$ cat src/rtl/mdu_pkg.sv
// Shared types and helpers for the iterative multiply/divide unit.
// Helpers work on a fixed wide vector; callers size-cast operands in and results out.
package mdu_pkg;

  localparam int unsigned MDU_DEFAULT_WIDTH = 32;
  // Helper vector width; covers 2*WIDTH products for WIDTH up to 64.
  localparam int unsigned MDU_FN_W = 128;

  typedef enum logic [2:0] {
    OP_MULT  = 3'd0,
    OP_MULTU = 3'd1,
    OP_DIV   = 3'd2,
    OP_DIVU  = 3'd3,
    OP_MTHI  = 3'd4,
    OP_MTLO  = 3'd5
  } mdu_op_e;

  typedef enum logic [1:0] {
    IDLE    = 2'd0,
    RUN_MUL = 2'd1,
    RUN_DIV = 2'd2
  } mdu_state_e;

  function automatic logic [MDU_FN_W-1:0] mdu_neg(input logic [MDU_FN_W-1:0] x);
    return (~x) + MDU_FN_W'(1);
  endfunction

  function automatic logic [MDU_FN_W-1:0] mdu_abs(input logic [MDU_FN_W-1:0] x,
                                                 input logic is_neg);
    return is_neg ? mdu_neg(x) : x;
  endfunction

endpackage

$ cat src/rtl/mdu.sv
// Bit-serial multiply/divide unit with architectural HI/LO for the MIPS EX stage.
// Magnitudes are iterated in acc_q/opnd_q; sign fix-up is applied on the final edge.
module mdu
  import mdu_pkg::*;
#(
  parameter int unsigned WIDTH = MDU_DEFAULT_WIDTH
) (
  input  logic             clk,
  input  logic             rst,
  input  logic             start,
  input  logic [2:0]       op,
  input  logic [WIDTH-1:0] in1,
  input  logic [WIDTH-1:0] in2,
  input  logic             flush,
  output logic             busy,
  output logic             done,
  output logic             div_zero,
  output logic [WIDTH-1:0] hi,
  output logic [WIDTH-1:0] lo
);

  localparam int unsigned CW = $clog2(WIDTH + 1);
  localparam int unsigned W2 = 2 * WIDTH;

  mdu_state_e       state_q, state_d;
  logic [CW-1:0]    cnt_q, cnt_d;
  logic [W2-1:0]    acc_q, acc_d;
  logic [WIDTH-1:0] opnd_q, opnd_d;
  logic             neg_a_q, neg_a_d;
  logic             neg_b_q, neg_b_d;
  logic [WIDTH-1:0] hi_q, hi_d;
  logic [WIDTH-1:0] lo_q, lo_d;
  logic             done_q, done_d;
  logic             dz_q, dz_d;

  mdu_op_e          op_e;
  logic             signed_op;
  logic             a_neg, b_neg;
  logic [WIDTH-1:0] abs_a, abs_b;
  logic [WIDTH:0]   mul_sum, div_diff;
  logic [W2-1:0]    mul_next, div_next, step_next, prod_fix;
  logic [WIDTH-1:0] quo_fix, rem_fix;

  assign op_e      = mdu_op_e'(op);
  assign signed_op = (op_e == OP_MULT) || (op_e == OP_DIV);
  assign a_neg     = signed_op & in1[WIDTH-1];
  assign b_neg     = signed_op & in2[WIDTH-1];
  assign abs_a     = WIDTH'(mdu_abs(MDU_FN_W'(in1), a_neg));
  assign abs_b     = WIDTH'(mdu_abs(MDU_FN_W'(in2), b_neg));

  // Shift-add: acc holds {partial product, remaining multiplier bits}.
  assign mul_sum  = {1'b0, acc_q[W2-1:WIDTH]} + (acc_q[0] ? {1'b0, opnd_q} : '0);
  assign mul_next = {mul_sum, acc_q[WIDTH-1:1]};

  // Restoring divide: acc holds {remainder, dividend bits -> quotient bits}.
  assign div_diff = acc_q[W2-1:WIDTH-1] - {1'b0, opnd_q};
  assign div_next = div_diff[WIDTH] ? {acc_q[W2-2:0], 1'b0}
                                    : {div_diff[WIDTH-1:0], acc_q[WIDTH-2:0], 1'b1};

  assign step_next = (state_q == RUN_MUL) ? mul_next : div_next;
  assign prod_fix  = neg_a_q ? W2'(mdu_neg(MDU_FN_W'(step_next))) : step_next;
  assign quo_fix   = neg_a_q ? WIDTH'(mdu_neg(MDU_FN_W'(step_next[WIDTH-1:0])))
                             : step_next[WIDTH-1:0];
  assign rem_fix   = neg_b_q ? WIDTH'(mdu_neg(MDU_FN_W'(step_next[W2-1:WIDTH])))
                             : step_next[W2-1:WIDTH];

  always_comb begin
    state_d = state_q;
    cnt_d   = cnt_q;
    acc_d   = acc_q;
    opnd_d  = opnd_q;
    neg_a_d = neg_a_q;
    neg_b_d = neg_b_q;
    hi_d    = hi_q;
    lo_d    = lo_q;
    done_d  = 1'b0;
    dz_d    = dz_q;
    case (state_q)
      IDLE: begin
        if (start && !flush) begin
          case (op_e)
            OP_MULT, OP_MULTU: begin
              state_d = RUN_MUL;
              cnt_d   = CW'(WIDTH);
              acc_d   = {{WIDTH{1'b0}}, abs_b};
              opnd_d  = abs_a;
              neg_a_d = a_neg ^ b_neg;
              neg_b_d = 1'b0;
            end
            OP_DIV, OP_DIVU: begin
              if (in2 == '0) begin
                lo_d   = '1;
                hi_d   = in1;
                dz_d   = 1'b1;
                done_d = 1'b1;
              end else begin
                state_d = RUN_DIV;
                cnt_d   = CW'(WIDTH);
                acc_d   = {{WIDTH{1'b0}}, abs_a};
                opnd_d  = abs_b;
                neg_a_d = a_neg ^ b_neg;
                neg_b_d = a_neg;
              end
            end
            OP_MTHI: hi_d = in1;
            OP_MTLO: lo_d = in1;
            default: ;
          endcase
        end
      end
      RUN_MUL, RUN_DIV: begin
        if (flush) begin
          state_d = IDLE;
          cnt_d   = '0;
        end else begin
          acc_d = step_next;
          cnt_d = cnt_q - 1'b1;
          if (cnt_q == CW'(1)) begin
            state_d = IDLE;
            done_d  = 1'b1;
            dz_d    = 1'b0;
            if (state_q == RUN_MUL) begin
              {hi_d, lo_d} = prod_fix;
            end else begin
              lo_d = quo_fix;
              hi_d = rem_fix;
            end
          end
        end
      end
      default: state_d = IDLE;
    endcase
  end

  always_ff @(posedge clk) begin
    if (rst) begin
      state_q <= IDLE;
      cnt_q   <= '0;
      acc_q   <= '0;
      opnd_q  <= '0;
      neg_a_q <= 1'b0;
      neg_b_q <= 1'b0;
      hi_q    <= '0;
      lo_q    <= '0;
      done_q  <= 1'b0;
      dz_q    <= 1'b0;
    end else begin
      state_q <= state_d;
      cnt_q   <= cnt_d;
      acc_q   <= acc_d;
      opnd_q  <= opnd_d;
      neg_a_q <= neg_a_d;
      neg_b_q <= neg_b_d;
      hi_q    <= hi_d;
      lo_q    <= lo_d;
      done_q  <= done_d;
      dz_q    <= dz_d;
    end
  end

  assign busy     = (state_q != IDLE);
  assign done     = done_q;
  assign div_zero = dz_q;
  assign hi       = hi_q;
  assign lo       = lo_q;

endmodule
$ cat config.mk
export PLATFORM = asap7
export DESIGN_NAME = mdu
export DESIGN_NICKNAME = d
export VERILOG_FILES = /design/src/rtl/mdu_pkg.sv /design/src/rtl/mdu.sv
export SDC_FILE = /design/constraint.sdc
export NUM_CORES = 1
export LEC_CHECK = 0
export BUFFER_PORTS_ARGS = -buffer_cell BUFx2_ASAP7_75t_R
export CELL_PAD_IN_SITES_DETAIL_PLACEMENT = 1
export CELL_PAD_IN_SITES_GLOBAL_PLACEMENT = 2
export CORE_MARGIN = 1
export CORE_UTILIZATION = 35
export CORNER = WC
export CTS_BUF_LIST = BUFx8_ASAP7_75t_R
export DETAILED_ROUTE_END_ITERATION = 12
export PLACE_DENSITY_LB_ADDON = 0.12
export SETUP_SLACK_MARGIN = 5.0
export SYNTH_ARGS = -nofsm -noshare
export SYNTH_HDL_FRONTEND = slang
export SYNTH_SLANG_ARGS = --single-unit
$ cat constraint.sdc
# times in ps, capacitances in fF
create_clock -name clk -period 1565 [get_ports clk]
set_clock_uncertainty 15 [all_clocks]
set_input_delay 313 -clock clk [delete_from_list [all_inputs] [get_ports clk]]
set_output_delay 313 -clock clk [all_outputs]
set_load 2 [all_outputs]
==> results.py, run 1 <==
metrics = {
    "global_route": {
        "grt_start_max_net_pins": 78,
        "grt_pass1_vias": 23700,
        "grt_overflow": 0,
        "grt_pass1_wl_um": 16100,
        "grtUsageTotal_pct": 13.4,
    },
    "routing": {
        "route.m4.wl_um": 737,
        "routed_wirelength_um": 11600,
        "wire_per_inst_um": 3.95,
        "drtIter0Drc": 868,
        "drc": 0,
        "detail-route-antenna-nets": 0,
        "wl_m3_um": 5840,
        "wl_m2_um": 4650,
        "via_count": 27200,
        "vias_per_cell": 9.29,
        "first_pass_iters": 4,
    },
    "final_layout": {
        "nNetsFinal": 2714,
        "fill_cells": 5437,
        "layout_common_cells": "AO21x1 (238), AND2x2 (206), XNOR2x2 (196), INVx1 (195)",
        "sequential_cell_area_um2": 50.2,
        "antennaDiodeCount": 0,
        "multi_input_area_um2": 234,
        "layout-drive-gt1-share_pct": 40.4,
        "final_cell_area_um2": 323,
        "area_delta_synth_final_pct": 3.55,
        "final_cells": 2930,
        "layout_commonest_cell": "AO21x1",
    },
    "cts": {
        "cts_buffers": 17,
        "ctsResizeCount": 0,
        "cts_hold_buf": 0,
        "post-cts-setup-buffer-count": 0,
        "path_clk_slew_ps": 32,
        "tritoncts": "built",
        "cts_sinks": 172,
        "root_buffer": "BUFx8",
        "clock_path_buffers": 2,
        "clk_latency_ps": 108,
        "ctsHtreeMaxLevel": 4,
    },
    "pwr": {
        "power_uw": 371,
        "leakage_nw": 4420,
        "power_density_mw_per_mm2": 1150,
        "irDropWorstVdd_mv": 0.448,
    },
    "die": {
        "design.core.area_um2": 885,
        "die_h_um": 31.8,
        "start_util_pct": 35.2,
        "pin_count": 138,
        "fp.dieW_um": 31.8,
        "die_area_mm2": 0.00101,
        "rows": 110,
    },
    "synth": {
        "syn_area_per_cell_um2": 0.116,
        "synth.yosys.warnings": 1,
        "seq_area_frac_synth_pct": 16.1,
        "syn_inst": 2689,
        "synth-async-reset-ratio_pct": 0,
        "synth.distinct_cells": 46,
        "synth.cell_area_um2": 312,
        "syn_nets": 2762,
        "ys.flop_type": "DFFHQNx1",
        "synth-seq-cells": 172,
    },
    "timing": {
        "relSlewSlack_pct": 15.7,
        "rsz0062_at_grt": "no",
        "hold_violations": 0,
        "min_period_over_period_pct": 80.8,
        "tns_ps": 0,
        "whs_ps": 71.4,
        "finalSetupViolations": 0,
        "slew_violations": 0,
        "max_freq_mhz": 791,
        "worst_pin_slew_ps": 270,
        "min_period_ps": 1264,
    },
    "critical_path": {
        "required_ps": 1634,
        "rr_endpoint": "hi[27]$_SDFFE_PP0P_",
        "cp-end-kind": "flip-flop",
        "cp-endpoint": "hi[27]$_SDFFE_PP0P_",
        "worstPathArrival_ps": 1333,
        "r2r_start": "acc_q[50]$_SDFFE_PP0P_",
        "crit_start": "acc_q[50]$_SDFFE_PP0P_",
        "critPathLaunchType": "flip-flop",
        "critical_path_class": "reg2reg",
        "reg2reg_depth": 14,
        "crit_fanout": 17,
        "rrSetupSlack_ps": 301,
    },
    "placement": {
        "port_buffers": 137,
        "placed_cells": 2896,
        "gp_congestion": 0.616,
        "dpl_cell_area_um2": 315,
        "dp_hpwl_um": 9100,
    },
    "run": {
        "maxCapViolCount": 0,
    },
    "outcome": {
        "status": "complete, no violations",
    },
    "worst_hold_path": {
        "hp-class": "reg2reg",
    },
}
[state kept, by name, indices dropped and copies added, names as in the netlist]
| name | cells |
|---|---|
| cnt_q | 6 |
| state_q | 2 |
| done | 1 |
| div_zero | 1 |
| neg_a_q | 1 |
| opnd_q | 32 |
| hi | 32 |
| neg_b_q | 1 |
| acc_q | 64 |
| lo | 32 |
[cell type report]
cell class                      instances  area share [%]
Clock buffer                           17           0.921
Multi-Input combinational cell       2068            72.6
Timing Repair Buffer                  184            4.43
Sequential cell                       172            15.5
Tap cell                              276            2.49
Clock inverter                         15            1.34
Inverter                              198            2.70
[critical path: stages (launching register included)]
cell and delay, ps:
DFFHQNx1 168, INVx1 79, AO22x1 68, AO32x1 65, NAND3x1 32, AND4x1 102
AO21x1 145, AND2x2 115, OA211x2 97, AND4x2 84, AND4x1 69, AND5x1 76
OR3x1 33, AND3x1 40, OA31x2 40
[metal layers]
metal,share of wire [%],vias to the layer above,track usage (%)
M7,0,-,0
M6,0,0,0
M5,3.1,0,3.06
M4,6.4,189,2.39
M3,50,1464,28.1
M2,40,16000,31.1
M1,-,9605,-
[cell families after synthesis]
kind of cell	share of synthesized area (%)
AO/OA/AOI/OAI	34.1
AND/OR/NAND/NOR	28.0
adder cells (fa/ha/maj)	1.22
XOR/XNOR	11.9
flip-flops	16.1
buffers and inverters	8.78
[where the power goes]
group          internal, mW  switching [mW]
combinational        0.0754          0.0897
sequential            0.109         0.00747
clock                0.0355          0.0499
[stage by stage]
step	setup WS, ps	util [%]
finish	301	36.5
detailed placement	207	35.6
global route	277	36.5
floorplan	392	-
global placement	230	35.6
CTS	318	36.4
[cells in the mapped netlist, drive strengths merged (24+ instances only)]
library cell  number  area, um^2
AND2             206        18.0
AND3             148        12.9
AND4              53        5.42
AO21             240        21.0
AO221             39        5.69
AO32              40        4.67
AOI21             61        7.12
AOI211            49        8.57
BUF              251        18.7
DFFHQN           172        50.2
INV              198        8.66
MAJ               26        3.41
NAND2            124        10.9
NOR2             112        9.80
OA21             114        11.6
OA211            113        13.2
OAI21             51        5.95
OAI22             31        4.52
OR2               61        5.34
OR3              114        9.97
OR4               49        5.00
OR5               24        2.80
XNOR2            199        32.0
XOR2              32        5.13
[how the worst min path moves through the flow]
stage,from,to,slack (ps),cells after the start
floorplan,hi[4]$_SDFFE_PP0P_,hi[4]$_SDFFE_PP0P_,67,1
global placement,opnd_q[17]$_SDFFE_PP0P_,opnd_q[17]$_SDFFE_PP0P_,71,1
detailed placement,opnd_q[17]$_SDFFE_PP0P_,opnd_q[17]$_SDFFE_PP0P_,71,1
CTS,opnd_q[17]$_SDFFE_PP0P_,opnd_q[17]$_SDFFE_PP0P_,71,1
global route,opnd_q[17]$_SDFFE_PP0P_,opnd_q[17]$_SDFFE_PP0P_,75,1
finish,opnd_q[17]$_SDFFE_PP0P_,opnd_q[17]$_SDFFE_PP0P_,71,1
Power figures use the tool's default switching activity.
==> inputs of run 2 (changes only) <==
Clock period 1565 ps to 1200 ps, I/O delays scaled along.
==> results.py, run 2 (same netlist as run 1, synthesis figures left out) <==
metrics = {
    "outcome": {
        "status": "complete, no violations",
    },
    "cts": {
        "root_buffer": "BUFx8",
        "clk_latency_ps": 107,
        "cts_buffers": 17,
        "ctsHtreeMaxLevel": 4,
        "ctsResizeCount": 0,
        "post-cts-setup-buffer-count": 0,
        "clock_path_buffers": 2,
        "tritoncts": "built",
        "cts_sinks": 172,
        "path_clk_slew_ps": 33,
        "cts_hold_buf": 0,
    },
    "final_layout": {
        "layout-drive-gt1-share_pct": 42.0,
        "area_delta_synth_final_pct": 5.43,
        "antennaDiodeCount": 0,
        "layout_commonest_cell": "AO21x1",
        "layout_common_cells": "AO21x1 (238), BUFx2 (228), AND2x2 (206), XNOR2x2 (196), INVx1 (195)",
        "nNetsFinal": 2785,
        "largest_reg_flops": 64,
        "regMostFlops": "acc_q",
        "fill_cells": 5355,
        "finish.utilization_pct": 37.1,
    },
    "routing": {
        "via_count": 27400,
        "wl_m3_um": 5970,
        "routed_wirelength_um": 11600,
        "first_pass_iters": 4,
        "drc": 0,
        "wire_per_inst_um": 3.88,
        "vias_per_cell": 9.14,
        "route.m4.wl_um": 791,
        "wl_m2_um": 4630,
        "drtIter0Drc": 633,
        "detail-route-antenna-nets": 0,
    },
    "run": {
        "maxCapViolCount": 0,
    },
    "pwr": {
        "leakage_nw": 4550,
        "power_uw": 497,
        "irDropWorstVdd_mv": 0.614,
        "power_density_mw_per_mm2": 1510,
    },
    "die": {
        "fp.dieW_um": 31.8,
        "pin_count": 138,
        "die_area_mm2": 0.00101,
        "start_util_pct": 35.2,
        "design.core.area_um2": 885,
        "rows": 110,
        "die_h_um": 31.8,
    },
    "timing": {
        "rsz0062_at_grt": "no",
        "hold_violations": 0,
        "finalSetupViolations": 0,
        "max_freq_mhz": 903,
        "slew_violations": 0,
        "relSlewSlack_pct": 18.8,
        "min_period_ps": 1107,
        "worst_pin_slew_ps": 260,
        "tns_ps": 0,
        "min_period_over_period_pct": 92.3,
    },
    "critical_path": {
        "critical_path_class": "reg2reg",
        "worstPathArrival_ps": 1192,
        "crit_fanout": 14,
        "required_ps": 1285,
        "cp-end-kind": "flip-flop",
        "critPathLaunchType": "flip-flop",
        "reg2reg_depth": 14,
    },
    "global_route": {
        "grtUsageTotal_pct": 13.4,
        "grt_overflow": 0,
        "grt_pass1_wl_um": 16200,
        "grt_pass1_vias": 24200,
        "grt_start_max_net_pins": 67,
    },
    "worst_hold_path": {
        "hp-class": "reg2reg",
        "min_delay_path_depth": 1,
    },
    "placement": {
        "gp_congestion": 0.608,
        "port_buffers": 137,
        "dp_hpwl_um": 9240,
    },
}
==> run 2: cell count changes in the layout (fill, tap and decap cells not counted), sizes merged <==
cell and delta:
BUF +71, INV -1, CKINVDC +1
==> run 2: metrics by stage <==
stage | worst slack [ps] | instance area [um^2] | hold WS [ps] | cells
floorplan | 26.6 | 312 | 67.4 | 2689
global placement | 44.5 | 321 | 71.6 | 2969
detailed placement | 41.4 | 321 | 71.4 | 2969
CTS | 106 | 329 | 72.9 | 3001
global route | 67.3 | 329 | 74.6 | 3001
finish | 92.7 | 329 | 72.2 | 3001
==> run 2: power by group <==
group | leakage [nW] | switching [mW] | internal, mW | total [mW]
sequential | 448 | 0.00738 | 0.142 | 0.150
combinational | 3990 | 0.120 | 0.101 | 0.225
clock | 105 | 0.0726 | 0.0498 | 0.122
==> run 2: path summary, 6_finish.rpt <==
path / from / to / slack (ps)
worst max-delay path: acc_q[41]$_SDFFE_PP0P_ / hi[30]$_SDFFE_PP0P_ / 93
worst min-delay path: hi[2]$_SDFFE_PP0P_ / hi[2]$_SDFFE_PP0P_ / 72
worst max register to register: acc_q[41]$_SDFFE_PP0P_ / hi[30]$_SDFFE_PP0P_ / 93
worst min register to register: hi[2]$_SDFFE_PP0P_ / hi[2]$_SDFFE_PP0P_ / 72
==> run 2: area by class of cell <==
type / count / area [um^2] / share of cell area, %
multi-input cells: 2068 / 234 / 71.3
repair buffers: 255 / 19.5 / 5.93
flip-flops and latches: 172 / 50.2 / 15.3
well taps: 276 / 8.05 / 2.45
clock buffers: 17 / 2.97 / 0.905
clock inverters: 15 / 4.97 / 1.51
inverters: 198 / 8.72 / 2.65
==> run 2: per-layer routing <==
metal	share of wire, %	vias up	GRT usage, %
M7	0	-	0
M6	0	0	0
M5	2.0	0	2.13
M4	6.8	175	2.48
M3	51	1506	29.1
M2	40	16000	30.8
M1	-	9748	-
==> run 2: critical path: stages (launching register included) <==
cell and delay [ps]:
DFFHQNx1 150, XNOR2x2 93, AND2x2 39, AND3x1 41, NOR3x2 47, AO211x2 79
AND3x1 131, OR3x1 59, AO31x2 49, AND5x1 120, AND4x1 97, OA21x2 50
OA211x2 40, OAI21x1 15, AO33x2 65
==> inputs of run 3 (changes only) <==
Settings changed: CTS_BUF_LIST BUFx8_ASAP7_75t_R to BUFx4_ASAP7_75t_R.
==> results.py, run 3 (same netlist as run 1, synthesis figures left out) <==
metrics = {
    "cts": {
        "ctsResizeCount": 0,
        "root_buffer": "BUFx4",
        "post-cts-setup-buffer-count": 0,
        "cts_hold_buf": 0,
        "path_clk_slew_ps": 62,
        "cts_sinks": 172,
        "cts_buffers": 17,
        "ctsHtreeMaxLevel": 4,
        "tritoncts": "built",
        "clk_latency_ps": 137,
        "clock_path_buffers": 2,
    },
    "pwr": {
        "irDropWorstVdd_mv": 0.607,
        "power_uw": 479,
        "leakage_nw": 4520,
        "power_density_mw_per_mm2": 1460,
    },
    "placement": {
        "port_buffers": 137,
        "dp_hpwl_um": 9240,
        "dpl_cell_area_um2": 321,
        "gp_congestion": 0.608,
        "dp_slack_ps": 41.4,
    },
    "run": {
        "maxCapViolCount": 0,
    },
    "routing": {
        "via_count": 27300,
        "first_pass_iters": 4,
        "drtIter0Drc": 657,
        "detail-route-antenna-nets": 0,
        "vias_per_cell": 9.11,
        "drc": 0,
        "wire_per_inst_um": 3.88,
        "routed_wirelength_um": 11600,
    },
    "timing": {
        "relSlewSlack_pct": 12.8,
        "min_period_over_period_pct": 91.7,
        "slew_violations": 0,
        "max_freq_mhz": 909,
        "rsz0062_at_grt": "no",
        "worst_pin_slew_ps": 279,
        "min_period_ps": 1100,
        "tns_ps": 0,
        "hold_violations": 0,
        "setup_ws_ps": 99.9,
        "finalSetupViolations": 0,
    },
    "global_route": {
        "grt_pass1_wl_um": 16200,
        "use_m3_pct": 29.1,
        "grtUsageTotal_pct": 13.4,
        "use_m2_pct": 30.8,
        "grt_busiest_layer": "M2",
        "grt_pass1_vias": 24200,
        "grt_start_max_net_pins": 67,
        "grtUsagem4_pct": 2.53,
        "grt_overflow": 0,
    },
    "final_layout": {
        "fill_cells": 5371,
        "nNetsFinal": 2785,
        "largest_reg_flops": 64,
        "antennaDiodeCount": 0,
        "area_delta_synth_final_pct": 5.03,
        "final_cell_area_um2": 328,
        "layout_common_cells": "AO21x1 (238), BUFx2 (228), AND2x2 (206), XNOR2x2 (196), INVx1 (195)",
        "regMostFlops": "acc_q",
        "layout_commonest_cell": "AO21x1",
        "layout-drive-gt1-share_pct": 42.0,
    },
    "die": {
        "start_util_pct": 35.2,
        "fp.dieW_um": 31.8,
        "pin_count": 138,
        "design.core.area_um2": 885,
        "rows": 110,
        "die_area_mm2": 0.00101,
        "die_h_um": 31.8,
    },
    "critical_path": {
        "r2r_start": "acc_q[41]$_SDFFE_PP0P_",
        "cpPeakStageDelay_ps": 155,
        "reg2reg_depth": 14,
        "rr_endpoint": "hi[30]$_SDFFE_PP0P_",
        "worstPathArrival_ps": 1219,
        "path_common_cell": "AND3x1",
        "slowest_stage": "DFFHQNx1",
        "crit_fanout": 14,
        "critical_path_class": "reg2reg",
        "required_ps": 1319,
        "path_cells": "XNOR2x2 > AND2x2 > AND3x1 > NOR3x2 > AO211x2 > AND3x1 > OR3x1 > AO31x2 > AND5x1 > AND4x1 > OA21x2 > OA211x2 > OAI21x1 > AO33x2",
        "cp-end-kind": "flip-flop",
        "critPathLaunchType": "flip-flop",
        "rrSetupSlack_ps": 100,
    },
    "outcome": {
        "status": "complete, no violations",
    },
    "worst_hold_path": {
        "hp-start": "hi[11]$_SDFFE_PP0P_",
        "min_delay_path_depth": 1,
        "hp-class": "reg2reg",
        "min_to": "hi[11]$_SDFFE_PP0P_",
    },
}
[run 3: changes by cell type in the layout (fill, tap and decap cells not counted)]
cell | previous run | this run
BUFx4 | 0 | 17
BUFx8 | 17 | 0
[run 3: routing by layer]
metal / part of all wire (%) / vias to the layer above / wire length, um
M1: - / 9748 / -
M2: 40 / 16000 / 4640
M3: 51 / 1456 / 5980
M4: 6.7 / 172 / 782
M5: 1.9 / 0 / 225
M6: 0 / 0 / 0
M7: 0 / - / 0
[run 3: layout make-up]
class                   count  area, um^2  area share (%)
clock inverters            15        4.97            1.52
clock buffers              17        1.74           0.530
inverters                 198        8.72            2.66
multi-input cells        2068         234            71.5
flip-flops and latches    172        50.2            15.3
repair buffers            255        19.5            5.96
well taps                 276        8.05            2.46
[run 3: worst max-delay path by stage]
stage                           startpoint                      to  slack [ps]  cells past startpoint
floorplan            acc_q[0]$_SDFFE_PP0P_     hi[31]$_SDFFE_PP0P_          27                     22
global placement                    in1[1]  acc_q[28]$_SDFFE_PP0P_          44                     15
detailed placement                  in1[1]  acc_q[28]$_SDFFE_PP0P_          41                     15
CTS                 acc_q[41]$_SDFFE_PP0P_     hi[30]$_SDFFE_PP0P_         105                     14
global route        acc_q[41]$_SDFFE_PP0P_     hi[30]$_SDFFE_PP0P_          68                     14
finish              acc_q[41]$_SDFFE_PP0P_     hi[30]$_SDFFE_PP0P_         100                     14
[run 3: through the flow]
stage	utilization [%]	instances	hold WS (ps)
after floorplan	-	2689	67.4
after global placement	36.2	2969	71.6
after detailed placement	36.2	2969	71.4
after CTS	37.0	3001	72.2
after global routing	37.0	3001	73.9
final	37.0	3001	71.3
[run 3: critical path, delay by kind of cell (launching register included)]
family	cells	cell delay [ps]
simple gates	7	529
flops	1	155
xor+xnor	1	92
compound gates	6	297
[run 3: where the power goes]
part           internal (mW)  leakage (nW)  switching, mW
logic                  0.101          3990          0.120
clock network         0.0330          77.3         0.0712
registers              0.142           448        0.00739
